### src/rtl/pwm_pkg.sv
// Shared definitions for the LED PWM duty-ramp slice: phase encoding,
// default duty width and the step-sanitising helper.
package pwm_pkg;

    localparam int PWM_WIDTH = 11;
    localparam logic [PWM_WIDTH-1:0] DUTY_MAX = {PWM_WIDTH{1'b1}};

    typedef enum logic [2:0] {
        PH_IDLE     = 3'd0,
        PH_RISE     = 3'd1,
        PH_HOLD_TOP = 3'd2,
        PH_FALL     = 3'd3,
        PH_HOLD_BOT = 3'd4
    } phase_e;

    // A zero step would stall the ramp forever, so it is promoted to one.
    function automatic logic [3:0] eff_step(input logic [3:0] step_in);
        return (step_in == 4'd0) ? 4'd1 : step_in;
    endfunction

endpackage

### src/rtl/tick_prescaler.sv
// Free-running prescaler that emits a one-cycle tick every 2^DIV_BITS
// enabled clocks; it freezes together with the ramp when enable is low.
module tick_prescaler #(
    parameter int DIV_BITS = 14
) (
    input  logic CLOCK_50,
    input  logic reset,
    input  logic enable,
    output logic tick
);

    logic [DIV_BITS-1:0] count_r;

    // Prescaler count: wraps naturally at all ones.
    always_ff @(posedge CLOCK_50) begin
        if (reset) begin
            count_r <= '0;
        end else if (enable) begin
            count_r <= count_r + {{(DIV_BITS-1){1'b0}}, 1'b1};
        end else begin
            count_r <= count_r;
        end
    end

    // Gated by enable so a count parked at all ones cannot fire repeatedly.
    assign tick = enable && (count_r == {DIV_BITS{1'b1}});

endmodule

### src/rtl/pwm_duty_ramp.sv
// Triangular breathing duty source with dwell at both extremes, handing
// each new duty word to the PWM comparator over a valid/ready handshake.
module pwm_duty_ramp
    import pwm_pkg::*;
#(
    parameter int WIDTH       = PWM_WIDTH,
    parameter int DIV_BITS    = 14,
    parameter int PAUSE_TICKS = 64
) (
    input  logic             CLOCK_50,
    input  logic             reset,
    input  logic             enable,
    input  logic [3:0]       step,
    output logic [WIDTH-1:0] duty,
    output logic             duty_valid,
    input  logic             duty_ready,
    output logic [2:0]       phase,
    output logic             overrun
);

    localparam logic [WIDTH-1:0] TOP_VAL    = {WIDTH{1'b1}};
    localparam logic [7:0]       PAUSE_LAST = 8'(PAUSE_TICKS - 1);

    logic             tick_s;
    logic [WIDTH:0]   step_s;
    logic [WIDTH:0]   sum_s;
    logic             floor_s;
    logic             stall_s;

    phase_e           phase_r;
    logic [WIDTH-1:0] duty_r;
    logic             duty_valid_r;
    logic             overrun_r;
    logic [7:0]       pause_cnt_r;

    tick_prescaler #(
        .DIV_BITS (DIV_BITS)
    ) u_prescaler (
        .CLOCK_50 (CLOCK_50),
        .reset    (reset),
        .enable   (enable),
        .tick     (tick_s)
    );

    // Ramp arithmetic in WIDTH+1 bits so neither direction can wrap.
    always_comb begin
        step_s  = {{(WIDTH-3){1'b0}}, eff_step(step)};
        sum_s   = {1'b0, duty_r} + step_s;
        floor_s = ({1'b0, duty_r} <= step_s);
        stall_s = duty_valid_r && !duty_ready;
    end

    // Ramp FSM, handshake and sticky overrun flag.
    always_ff @(posedge CLOCK_50) begin
        if (reset) begin
            phase_r      <= PH_IDLE;
            duty_r       <= '0;
            duty_valid_r <= 1'b0;
            overrun_r    <= 1'b0;
            pause_cnt_r  <= 8'd0;
        end else begin
            // An accept clears valid; a same-edge reload below re-raises it.
            if (duty_valid_r && duty_ready) begin
                duty_valid_r <= 1'b0;
            end else begin
                duty_valid_r <= duty_valid_r;
            end

            if (tick_s && stall_s) begin
                overrun_r <= 1'b1;
            end else if (tick_s) begin
                case (phase_r)
                    PH_IDLE: begin
                        phase_r <= PH_RISE;
                    end
                    PH_RISE: begin
                        duty_valid_r <= 1'b1;
                        if (sum_s >= {1'b0, TOP_VAL}) begin
                            duty_r  <= TOP_VAL;
                            phase_r <= PH_HOLD_TOP;
                        end else begin
                            duty_r  <= sum_s[WIDTH-1:0];
                        end
                    end
                    PH_HOLD_TOP: begin
                        if (pause_cnt_r == PAUSE_LAST) begin
                            pause_cnt_r <= 8'd0;
                            phase_r     <= PH_FALL;
                        end else begin
                            pause_cnt_r <= pause_cnt_r + 8'd1;
                        end
                    end
                    PH_FALL: begin
                        duty_valid_r <= 1'b1;
                        if (floor_s) begin
                            duty_r  <= '0;
                            phase_r <= PH_HOLD_BOT;
                        end else begin
                            duty_r  <= duty_r - step_s[WIDTH-1:0];
                        end
                    end
                    PH_HOLD_BOT: begin
                        if (pause_cnt_r == PAUSE_LAST) begin
                            pause_cnt_r <= 8'd0;
                            phase_r     <= PH_RISE;
                        end else begin
                            pause_cnt_r <= pause_cnt_r + 8'd1;
                        end
                    end
                    default: begin
                        phase_r     <= PH_IDLE;
                        pause_cnt_r <= 8'd0;
                    end
                endcase
            end else begin
                phase_r <= phase_r;
            end
        end
    end

    assign duty       = duty_r;
    assign duty_valid = duty_valid_r;
    assign phase      = phase_r;
    assign overrun    = overrun_r;

endmodule

### config.mk
export PLATFORM = asap7
export DESIGN_NAME = pwm_duty_ramp
export DESIGN_NICKNAME = d
export VERILOG_FILES = /design/src/rtl/pwm_pkg.sv /design/src/rtl/tick_prescaler.sv /design/src/rtl/pwm_duty_ramp.sv
export SDC_FILE = /design/constraint.sdc
export NUM_CORES = 1
export LEC_CHECK = 0
export BUFFER_PORTS_ARGS = -buffer_cell BUFx2_ASAP7_75t_R
export CORE_ASPECT_RATIO = 0.9
export CORE_MARGIN = 2
export CORE_UTILIZATION = 55
export CORNER = WC
export CTS_CLUSTER_SIZE = 25
export DETAILED_ROUTE_END_ITERATION = 6
export PLACE_DENSITY = 0.76
export REMOVE_ABC_BUFFERS = 1
export SLEW_MARGIN = 10
export SYNTH_ARGS = -nofsm -noshare
export SYNTH_HDL_FRONTEND = slang
export SYNTH_SLANG_ARGS = --single-unit
### constraint.sdc
# times in ps, capacitances in fF
create_clock -name CLOCK_50 -period 1120 [get_ports CLOCK_50]
set_input_delay 112 -clock CLOCK_50 [delete_from_list [all_inputs] [get_ports CLOCK_50]]
set_output_delay 112 -clock CLOCK_50 [all_outputs]
set_load 1 [all_outputs]
=== Yosys cells after proc, flatten, opt, wreduce, memory -nomap -nowiden ===
Index checks and enable logic that the tools add are counted.

* $add $sub $neg: 4
* Equality and inequality tests: 10
* Bitwise operators: 2
* Multiplexer cells: 15
* Reductions and logical operators: 14
* $lt $le $gt $ge: 2

{| class="wikitable"
|+ Operators with widths
! cell !! number
|-
| $mux 11 || 2
|-
| $pmux 11 s2 || 1
|-
| $pmux 8 s2 || 1
|-
| $pmux 3 s5 || 1
|-
| $add 14x1->14 const B || 1
|-
| $eq 14x14->1 const B || 1
|-
| $add 11x4->12 || 1
|-
| $ge 12x11->1 const B || 1
|-
| $mux 3 || 4
|-
| $le 11x4->1 || 1
|-
| $sub 11x4->11 || 1
|-
| $add 8x1->8 const B || 1
|-
| $eq 8x6->1 const B || 1
|-
| $mux 8 || 1
|-
| $ne 2x2->1 const B || 4
|-
| $eq 3x2->1 const B || 2
|-
| $reduce_and 3->1 || 2
|-
| $reduce_and 6->1 || 1
|-
| $logic_and 1x1->1 || 4
|-
| $logic_not 4->1 || 1
|-
| $mux 1 || 4
|-
| $mux 4 || 1
|-
| $reduce_or 2->1 || 2
|-
| $eq 3x1->1 const B || 1
|-
| other kinds (6) || 7
|}

* Flip-flop bits (word level): 38
* Output and inout bits: 16
* Logic and storage cells: 53
* Input bits: 8

=== Longest topological paths before layout ===
Gate-level depths: netlist of the first run.

* Word-level depth: 6
* Mapped depth: 17
* Mapped depth without buffers: 16

=== Modules after synthesis ===
A second synthesis of the first run with hierarchy kept.

* Cells, all modules: 317
* Area total of the unflattened synthesis: 39.570 µm²

{| class="wikitable"
|+ Modules (own cells, without submodules)
! module !! cells each !! seq. area each (µm²) !! instances !! area each (µm²)
|-
| pwm_duty_ramp || 250 || 6.998 || 1 || 30.151
|-
| tick_prescaler || 67 || 4.082 || 1 || 9.419
|}

=== Worst setup path after synthesis of the first run ===
No wires, ideal clock.

* Kind: input to register
* From: input step[2]
* To: register phase_r[1] (netlist: phase[1])
* Required time: 1,111.5 ps
* Stages: 17
* Arrival time: 770.0 ps
* Slack: 341.5 ps
* Library setup time: 8.5 ps
* Buffers on the path: 2
* Path through: BUFx2 -> NOR3x1 -> OAI21x1 -> INVx1 -> FAx1 -> INVx1 -> FAx1 -> INVx1 -> FAx1 -> INVx1 -> AND2x2 -> OA21x2 -> NOR2x1 -> NOR3x1 -> AND3x1 -> OA211x2 -> BUFx2

* Cells in the longest elaborated chain, start to end: 6
* Elaborated cells between the ends (all ways): 8
* Classes of those cells: add/sub: 1; order compare: 2; eq/ne: 2; mux: 1; reduce/logical: 2

{| class="wikitable"
|+ RTL lines
! what !! line !! RTL
|-
| from (decl) || pwm_duty_ramp.sv:13 || <nowiki>input logic [3:0] step,</nowiki>
|-
| $logic_not 4->1 || pwm_pkg.sv:18 || <nowiki>return (step_in == 4'd0) ? 4'd1 : step_in;</nowiki>
|-
| $mux 4 (*) || pwm_pkg.sv:18 ||
|-
| $add 11x4->12 || pwm_duty_ramp.sv:48 || <nowiki>sum_s = {1'b0, duty_r} + step_s;</nowiki>
|-
| $ge 12x11->1 || pwm_duty_ramp.sv:78 || <nowiki>if (sum_s >= {1'b0, TOP_VAL}) begin</nowiki>
|-
| $ne 2x2->1 (no line) || -- ||
|-
| $reduce_and 6->1 (no line) (*) || -- ||
|-
| to (signal assigned) || pwm_duty_ramp.sv:116 || <nowiki>phase_r <= phase_r;</nowiki>
|-
| to (decl) || pwm_duty_ramp.sv:30 || <nowiki>phase_e phase_r;</nowiki>
|}

Every way passes the cells marked *; elsewhere a longest branch is shown, timed or not.
A chain may end at the register's enable or synchronous reset.

=== Final worst setup path of the first run ===
* From: input step[2]
* To: register phase_r[0] (netlist: phase[0])

Same word-level chain as after synthesis.

==> results of run 1 <==
==> cells in the mapped netlist <==
master	count	area [µm²]
BUFx6f	1	0.1458
MAJx2	1	0.1312
OR3x1	16	1.400
NOR3x1	3	0.4811
AO32x1	2	0.2333
AO31x2	1	0.2333
AND2x2	16	1.400
NOR2x1	10	0.8748
AND5x1	2	0.2333
XNOR2x2	7	1.123
OA21x2	13	1.327
AO221x1	1	0.1458
OA211x2	9	1.050
OAI21x1	9	1.050
XOR2x2	9	1.443
BUFx3	1	0.08748
DFFHQNx1	38	11.08
BUFx2	18	1.312
OR2x2	12	1.050
OA22x2	1	0.1458
OR4x1	6	0.6124
AOI21x1	6	0.6998
AO22x1	3	0.3937
OA33x2	1	0.1458
INVx1	29	1.268
FAx1	4	0.8165
OAI22x1	1	0.1458
OR5x1	6	0.6998
AOI211x1	6	1.050
AO21x1	15	1.312
NAND2x1	15	1.312
AOI22x1	2	0.2916
NAND3x1	3	0.4811
AND4x1	3	0.3062
AND3x1	26	2.274
==> logic make-up (layout without fill, tap and decap cells) <==
group           Yosys count  after routing  share of synthesized area (%)
compound gates           70             70                          22.37
xor+xnor                 16             16                          6.981
fa+ha+maj                 5              5                          2.578
buf+inv                  49             60                          7.656
flops                    38             38                          30.15
simple gates            118            118                          30.27
==> registers in the layout, indices dropped and copies added (netlist names) <==
signal and count:
overrun 1, duty 11, pause_cnt_r 8, phase 3
duty_valid 1, u_prescaler.count_r 14
==> final cells by class <==
type,count,area (µm²)
clock inverters,1,0.1021
clock buffers,7,1.006
flip-flops and latches,38,11.08
well taps,56,1.633
inverters,29,1.268
repair buffers,23,1.677
fillers,354,24.87
multi-input cells,209,22.86
==> metal layers <==
layer / part of all wire, % / wire (µm) / global-route usage, %
M6: 0 / 0 / 0
M7: 0 / 0 / 0
M3: 45 / 278 / 9.561
M4: 11 / 66 / 1.917
M5: 3.2 / 20 / 1.279
M2: 41 / 256 / 12.27
==> path summary, 6_finish.rpt <==
check	slack, ps	endpoint
worst min-delay path	70	overrun
worst max-delay path	379	phase[0]
worst min register to register	78	overrun
worst max register to register	398	phase[0]
==> worst max-delay path: stages <==
cell	delay, ps
BUFx2	42
NOR3x1	48
OAI21x1	32
INVx1	27
FAx1	34
INVx1	29
FAx1	35
INVx1	30
FAx1	64
INVx1	46
AND2x2	51
OA21x2	43
NOR2x1	57
NOR3x1	71
NAND3x1	30
OA211x2	42
==> power breakdown <==
part | switching [µW] | internal (µW) | total [µW] | leakage [µW]
Combinational | 1.96 | 1.55 | 3.93 | 0.416
Clock | 11.1 | 14.0 | 25.1 | 0.0206
Sequential | 0.206 | 31.6 | 31.9 | 0.0956
==> metrics by stage <==
step	worst slack [ps]	hold WS, ps	power [µW]
final	379.3	69.75	60.93
after global routing	342.4	64.59	62.64
after CTS	387.1	68.65	61.26
after detailed placement	298.0	80.09	37.23
after global placement	313.1	79.03	37.21
after floorplan	410.3	75.07	35.98
==> impl_metrics.env, run 1 <==
export IMPL_dieArea_um2=148.3
export IMPL_yosys_warnings=1
export IMPL_core_um2=64.50
export IMPL_cts_num_sinks=38
export IMPL_yosysUniqueCellTypes=35
export IMPL_peakVddDrop_mv=0.8882
export IMPL_die_h_um=11.76
export IMPL_path_class="primary input to register"
export IMPL_vias=2609
export IMPL_drt_wl_total_um=622
export IMPL_critPathArrivalTime_ps=798
export IMPL_num_io_pins=24
export IMPL_ys_seq_elements=38
export IMPL_crit_required_ps=1177
export IMPL_grt_setup_unrepaired="no"
export IMPL_slew_headroom_pct=38.56
export IMPL_detail_route_first_pass_iterations=4
export IMPL_hold_depth=3
export IMPL_overflow=0
export IMPL_hp_class="primary input to register"
export IMPL_drt_first_iter_violations=75
export IMPL_mostFrequentLayoutCell="DFFHQNx1"
export IMPL_end_kind="register"
export IMPL_syn_avg_cell_area_um2=0.1242
export IMPL_layout_common_cells="DFFHQNx1 (38), INVx1 (29), BUFx2 (28), AND3x1 (26)"
export IMPL_die_width_um=12.62
export IMPL_worst_r2r_path_depth=14
export IMPL_wl_per_cell_um=1.713
export IMPL_num_rows=28
export IMPL_min_delay_start="duty_ready"
export IMPL_worstPathMaxFanout=8
export IMPL_final_nets=318
export IMPL_cts_clk_slew_worst_paths_ps=57
export IMPL_cts_tree="built"
export IMPL_setup_viol=0
export IMPL_grt_max_degree=21
export IMPL_hold_violations=0
export IMPL_maxCapViolCount=0
export IMPL_dp_hpwl_um=492.7
export IMPL_leakage_uw=0.5324
export IMPL_mappedNetlistArea_um2=36.76
export IMPL_drtAntennaViolNets=0
export IMPL_place_area_um2=38.52
export IMPL_root_buffer="BUFx2"
export IMPL_ys_seq_area_share_pct=30.15
export IMPL_cts_max_path_buffers=2
export IMPL_cp_startpoint="step[2]"
export IMPL_final_period_utilization_pct=66.14
export IMPL_min_period_ps=740.7
export IMPL_grt_use_total_pct=5.151
export IMPL_startpoint_type="primary input"
export IMPL_drv_slew=0
export IMPL_postCtsHoldBufs=0
export IMPL_status="finished, final reports clean"
export IMPL_area_growth_pct=7.815
export IMPL_port_buffers=23
export IMPL_final_util_pct=61.44
export IMPL_grt_pass1_wl_um=1049
export IMPL_design_area_um2=39.63
export IMPL_clock_skew_ps=8.962
export IMPL_initial_utilization_pct=56.98
export IMPL_numCtsBuffers=5
export IMPL_fin_cells=363
export IMPL_pwr_density_cell_mw_per_mm2=1538
export IMPL_drc=0
export IMPL_worst_pin_slew_ps=196.6
export IMPL_cts_setup_buffers=0
export IMPL_viasPerCell=7.187
export IMPL_setup_tns_ps=0
export IMPL_grt_pass1_vias=2310
export IMPL_r2r_start="duty[0]"
export IMPL_timing_fmax_mhz=1350
export IMPL_htreeDepth=2
export IMPL_syn_inst=296
export IMPL_placedCellCount=355
export IMPL_diodes=0
export IMPL_cts_resized=0
export IMPL_clk_latency_ps=82
export IMPL_place_gp_congestion=0.5769
export IMPL_drive_gt1_share_pct=32.90
No activity file was read; power rests on OpenSTA's default activity.
==> inputs of run 2 (changes only) <==
- ABC_AREA: unset -> 1
- clock period: 1120 -> 780 ps (I/O delays scaled with it)
==> run 2 against run 1 <==
- register-to-register slack got worse by 290 ps
- non-clock buffer count increased by 2
- sequential share of layout area decreased by 4.4 points
- cell count increased by 25%
- clock-buffer cell count unchanged
- die area increased by 13%
- clock power increased by 14%
- via count increased by 14%
- critical path depth decreased by 1
- utilization increased by 0.68 points
- synthesized cell count increased by 25%
- clock skew decreased by 0.16 ps
- critical endpoint is now duty[9]
- largest cell class unchanged
- largest power group unchanged
==> impl_metrics.env, run 2 <==
export IMPL_status="finished, final reports clean"
export IMPL_postCtsHoldBufs=0
export IMPL_largest_register="u_prescaler.count_r"
export IMPL_p_seq_share_pct=56.2
export IMPL_drt_wl_total_um=762
export IMPL_grt_use_total_pct=5.800
export IMPL_yosys_warnings=1
export IMPL_clk_latency_ps=80
export IMPL_slowest_delay_ps=95
export IMPL_min_period_ps=667.9
export IMPL_ys_seq_area_share_pct=25.28
export IMPL_initial_utilization_pct=57.92
export IMPL_synth_async_reset_ratio_pct=0
export IMPL_diodes=0
export IMPL_grt_pass1_vias=2897
export IMPL_overflow=0
export IMPL_final_period_utilization_pct=85.62
export IMPL_syn_avg_cell_area_um2=0.1181
export IMPL_netlist_top_cells_area="DFFHQNx1 (25%), AOI21x1 (11%), NOR2x1 (7.6%)"
export IMPL_slew_headroom_pct=29.40
export IMPL_ys_seq_elements=38
export IMPL_p_comb_share_pct=8.6
export IMPL_port_buffers=23
export IMPL_grt_pass1_wl_um=1303
export IMPL_internal_power_uw=61.16
export IMPL_maxCapViolCount=0
export IMPL_synthFlopType="DFFHQNx1"
export IMPL_layout_common_cells="INVx1 (50), AOI21x1 (40), NOR2x1 (38), DFFHQNx1 (38), NAND2x1 (35)"
export IMPL_vias=2975
export IMPL_numCtsBuffers=5
export IMPL_largest_register_ff_count=14
export IMPL_startpoint_type="register"
export IMPL_setup_tns_ps=0
export IMPL_core_um2=75.67
export IMPL_worst_pin_slew_ps=225.9
export IMPL_cts_resized=0
export IMPL_peakVddDrop_mv=0.7482
export IMPL_leakage_uw=0.6130
export IMPL_num_io_pins=24
export IMPL_mappedNetlistArea_um2=43.83
export IMPL_die_h_um=12.47
export IMPL_setup_ws_ps=112.1
export IMPL_cts_num_sinks=38
export IMPL_slowest_stage="DFFHQNx1"
export IMPL_hold_violations=0
export IMPL_setup_viol=0
export IMPL_yosysUniqueCellTypes=33
export IMPL_synth_most_common_cell="INVx1"
export IMPL_worstPathMaxFanout=4
export IMPL_dieArea_um2=167.2
export IMPL_final_nets=405
export IMPL_viasPerCell=6.567
export IMPL_syn_inst=371
export IMPL_wl_per_cell_um=1.682
export IMPL_crit_chain="INVx2, NOR2x1, FAx1, INVx1, FAx1, INVx1, FAx1, NOR2x1, NAND2x1, NOR2x1, NAND2x1, XOR2x2, AO22x1, NAND2x1, AOI21x1"
export IMPL_detail_route_first_pass_iterations=2
export IMPL_drive_gt1_share_pct=23.66
export IMPL_crit_buf_inv=3
export IMPL_net_switching_power_uw=19.27
export IMPL_die_width_um=13.41
export IMPL_switching_share_pct=23.77
export IMPL_cts_max_path_buffers=2
export IMPL_path_class="register to register"
export IMPL_grt_setup_unrepaired="no"
export IMPL_yosysTopAreaCellShare_pct=25.28
export IMPL_clock_skew_ps=8.803
export IMPL_place_gp_congestion=0.5639
export IMPL_cts_clk_slew_worst_paths_ps=58
export IMPL_drc=0
export IMPL_crit_required_ps=854
export IMPL_drt_first_iter_violations=122
export IMPL_synth_top_cell_by_area="DFFHQNx1"
export IMPL_num_rows=30
export IMPL_p_clk_share_pct=35.3
export IMPL_mostFrequentLayoutCell="INVx1"
export IMPL_grt_max_degree=20
export IMPL_timing_fmax_mhz=1497
export IMPL_drtAntennaViolNets=0
export IMPL_pwr_density_cell_mw_per_mm2=1724
export IMPL_area_growth_pct=7.253
export IMPL_cts_setup_buffers=0
export IMPL_cp_top_family="simple AND/OR/NAND/NOR gates"
export IMPL_pre_cts_ws_ps=56.97
export IMPL_end_kind="register"
export IMPL_root_buffer="BUFx2"
export IMPL_synth_common_cells="INVx1 (50), AOI21x1 (40), DFFHQNx1 (38), NOR2x1 (38), NAND2x1 (35)"
export IMPL_critPathArrivalTime_ps=742
export IMPL_drv_slew=0
export IMPL_hp_class="primary input to register"
export IMPL_htreeDepth=2
export IMPL_dp_hpwl_um=602.9
export IMPL_cts_tree="built"
run 2: cell count changes in the layout (fill, tap and decap cells not counted), moves of 7 or more:
| cell | previous run | this run |
|---|---|---|
| AO21x1 | 15 | 26 |
| NAND3x1 | 3 | 10 |
| AOI21x1 | 6 | 40 |
| NOR2x1 | 10 | 38 |
| OA211x2 | 9 | 1 |
| INVx2 | 0 | 7 |
| OR3x1 | 16 | 3 |
| OR2x2 | 12 | 1 |
| INVx1 | 29 | 50 |
| NAND2x1 | 15 | 35 |
| OAI21x1 | 9 | 21 |
run 2: power by group through the flow:
| stage | clock network, µW | logic [µW] | registers [µW] |
|---|---|---|---|
| floorplan | 0 | 4.52 | 47.5 |
| global placement | 0 | 6.89 | 47.5 |
| detailed placement | 0 | 6.95 | 47.5 |
| CTS | 28.9 | 6.98 | 45.5 |
| global route | 30.4 | 7.31 | 45.6 |
| finish | 28.6 | 6.94 | 45.5 |
run 2: cells by family after synthesis:
logic type / count (synthesis) / synth area share (%)
and+or+nand+nor: 138 / 31.94
buffers and inverters: 69 / 9.115
xor gates and xnor gates: 14 / 5.156
AOI/OAI and AO/OA: 108 / 26.65
DFF: 38 / 25.28
adders and majority gates: 4 / 1.863
run 2: final timing paths:
check                                              from                      end  slack, ps  cells after the start
worst max-delay path                            duty[0]                  duty[9]        112                     15
worst min-delay path                              reset           pause_cnt_r[3]         41                      2
worst max register to register                  duty[0]                  duty[9]        112                     15
worst min register to register  u_prescaler.count_r[10]  u_prescaler.count_r[10]         97                      2
run 2: area by class of cell:
class / instances / area, µm²
Clock buffer: 7 / 0.7727
Multi-Input combinational cell: 264 / 28.75
Tap cell: 60 / 1.750
Inverter: 59 / 2.829
Fill cell: 441 / 28.66
Timing Repair Buffer: 25 / 1.823
Sequential cell: 38 / 11.08
run 2: worst register-to-register path: cells and delay by family (launching register included):
family                   cells  stage delay [ps]
flip-flops                   1               95
AO/OA/AOI/OAI                2               64
adder cells (fa/ha/maj)      3              147
AND/OR/NAND/NOR              6              218
XOR/XNOR                     1               47
buffers and inverters        3               92
run 2: through the flow:
step                cells  util, %  power, µW  area (µm²)  hold slack [ps]
floorplan             361        -      52.05       42.66            69.32
global placement      446    61.10      54.42       46.23            95.13
detailed placement    446    61.10      54.48       46.23            96.66
CTS                   453    62.12      81.43       47.01            43.13
global route          453    62.12      83.29       47.01            39.51
finish                453    62.12      81.04       47.01            40.58
run 2: per-layer routing:
metal	vias to the layer above	global-route usage, %	routed length (µm)
M1	1236	-	-
M5	0	1.142	16
M3	122	10.98	353
M7	-	0	0
M6	0	0	0
M4	17	1.678	60
M2	1600	14.25	331
==> inputs of run 3 (changes only) <==
--- a/config.mk
+++ b/config.mk
@@ -17,2 +17,3 @@
 export REMOVE_ABC_BUFFERS = 1
+export SKIP_CTS_REPAIR_TIMING = 1
 export SLEW_MARGIN = 10
==> constraint.sdc (replaced) <==
# times in ps, capacitances in fF
create_clock -name CLOCK_50 -period 780 [get_ports CLOCK_50]
set_input_delay 156 -clock CLOCK_50 [delete_from_list [all_inputs] [get_ports CLOCK_50]]
set_output_delay 156 -clock CLOCK_50 [all_outputs]
set_load 1 [all_outputs]
==> run 3 against run 2 <==
- global-route usage down 0.15 points
- routed wire length decreased by 0.79%
- first-iteration DRC count is 66% lower
- die area unchanged
- register-to-register slack gained 29 ps
- flip-flop and latch count unchanged
- worst setup slack improved by 8.4 ps
- cell area grew 0.37%
- clock-buffer cell count unchanged
- critical path depth up 3
- critical endpoint is now duty[0]
- sequential share of layout area is 0.087 points lower
- sequential power is essentially flat
==> impl_metrics.env, run 3 (synthesized netlist as in run 2, its figures left out) <==
export IMPL_num_io_pins=24
export IMPL_grt_pass1_wl_um=1273
export IMPL_diodes=0
export IMPL_port_buffers=23
export IMPL_hold_violations=0
export IMPL_clock_skew_ps=9.776
export IMPL_mostFrequentLayoutCell="INVx1"
export IMPL_hold_depth=2
export IMPL_vias=3045
export IMPL_path_class="primary input to register"
export IMPL_hp_class="register to register"
export IMPL_worstPathMaxFanout=7
export IMPL_viasPerCell=6.634
export IMPL_min_period_ps=659.5
export IMPL_die_width_um=13.41
export IMPL_maxCapViolCount=0
export IMPL_cts_num_sinks=38
export IMPL_drt_first_iter_violations=42
export IMPL_end_kind="register"
export IMPL_dp_hpwl_um=604.4
export IMPL_drv_slew=0
export IMPL_num_rows=30
export IMPL_drive_gt1_share_pct=24.81
export IMPL_worst_pin_slew_ps=220.4
export IMPL_final_nets=410
export IMPL_largest_register="u_prescaler.count_r"
export IMPL_largest_register_ff_count=14
export IMPL_final_util_pct=62.35
export IMPL_leakage_uw=0.6139
export IMPL_slew_headroom_pct=31.12
export IMPL_wl_per_cell_um=1.647
export IMPL_dieArea_um2=167.2
export IMPL_cts_tree="built"
export IMPL_numCtsBuffers=5
export IMPL_startpoint_type="primary input"
export IMPL_worst_r2r_path_depth=16
export IMPL_core_um2=75.67
export IMPL_min_to="u_prescaler.count_r[10]"
export IMPL_r2r_end="duty[0]"
export IMPL_setup_viol=0
export IMPL_drtAntennaViolNets=0
export IMPL_regToRegSetupSlack_ps=142
export IMPL_layout_common_cells="INVx1 (50), AOI21x1 (40), NOR2x1 (38), DFFHQNx1 (38), BUFx2 (37)"
export IMPL_root_buffer="BUFx2"
export IMPL_grt_pass1_vias=2864
export IMPL_die_h_um=12.47
export IMPL_area_growth_pct=7.653
export IMPL_pwr_density_cell_mw_per_mm2=1594
export IMPL_setup_tns_ps=0
export IMPL_grt_setup_unrepaired="no"
export IMPL_min_delay_start="u_prescaler.count_r[10]"
export IMPL_cts_max_path_buffers=2
export IMPL_timing_fmax_mhz=1516
export IMPL_r2r_start="duty[0]"
export IMPL_grt_max_degree=20
export IMPL_drc=0
export IMPL_drt_wl_total_um=756
export IMPL_grt_use_total_pct=5.645
export IMPL_cts_clk_slew_worst_paths_ps=57
export IMPL_final_period_utilization_pct=84.55
export IMPL_peakVddDrop_mv=0.9105
export IMPL_critPathArrivalTime_ps=714
export IMPL_clk_latency_ps=80
export IMPL_initial_utilization_pct=57.92
export IMPL_crit_required_ps=835
export IMPL_detail_route_first_pass_iterations=2
export IMPL_place_gp_congestion=0.5640
export IMPL_overflow=0
export IMPL_status="finished, final reports clean"
export IMPL_htreeDepth=2
## run 3: changes by cell type in the layout (fill, tap and decap cells not counted), sizes merged
cell,previous run,this run
INV,59,60
BUF,32,37
## run 3: through the flow
stage                     total power (µW)  area [µm²]  hold slack (ps)  setup WS, ps  cells
final                                75.19       47.18            96.73         120.5    459
after global routing                 77.33       47.18            102.1         102.6    459
after CTS                            75.43       47.18            98.06         120.1    459
after detailed placement             54.71       46.60            98.17         37.31    451
after global placement               54.66       46.60            95.60         46.14    451
after floorplan                      52.05       42.66            92.75         82.36    361
## run 3: area by class of cell
| cell class | count | area, µm² |
|---|---|---|
| clock inverter | 1 | 0.07290 |
| fill | 442 | 28.49 |
| tap | 60 | 1.750 |
| multi-input combinational | 264 | 28.75 |
| clock buffer | 7 | 0.5103 |
| inverter | 59 | 2.829 |
| sequential | 38 | 11.08 |
| timing repair buffer | 30 | 2.187 |
## run 3: how the worst max path moves through the flow
stage,startpoint,endpoint,slack [ps],cells past startpoint
finish,step[2],duty[0],121,18
CTS,step[2],duty[0],120,18
global route,step[3],duty[0],103,18
global placement,step[2],duty[0],46,18
detailed placement,step[2],duty[0],37,18
floorplan,step[2],duty[9],82,16
## run 3: where the power goes
| part | switching [µW] | internal, µW | leakage (µW) |
|---|---|---|---|
| logic | 4.14 | 2.53 | 0.511 |
| clock network | 15.0 | 7.51 | 0.00766 |
| registers | 0.179 | 45.3 | 0.0956 |
| total | 19.3 | 55.3 | 0.614 |
## run 3: layer usage
| metal | wire length [µm] | GRT usage, % |
|---|---|---|
| M2 | 328 | 13.72 |
| M7 | 0 | 0 |
| M6 | 0 | 0 |
| M4 | 67 | 1.820 |
| M5 | 16 | 1.191 |
| M3 | 343 | 10.61 |
## run 3: worst max-delay path, stage by stage
cell,delay [ps]
BUFx2,23
NOR2x1,19
AOI21x1,27
NOR2x1,26
FAx1,35
INVx1,30
FAx1,34
INVx1,30
FAx1,47
BUFx2,53
AOI21x1,19
NAND2x1,30
AND2x2,53
INVx1,33
AO21x1,43
OAI21x1,15
NAND2x1,20
AOI21x1,20
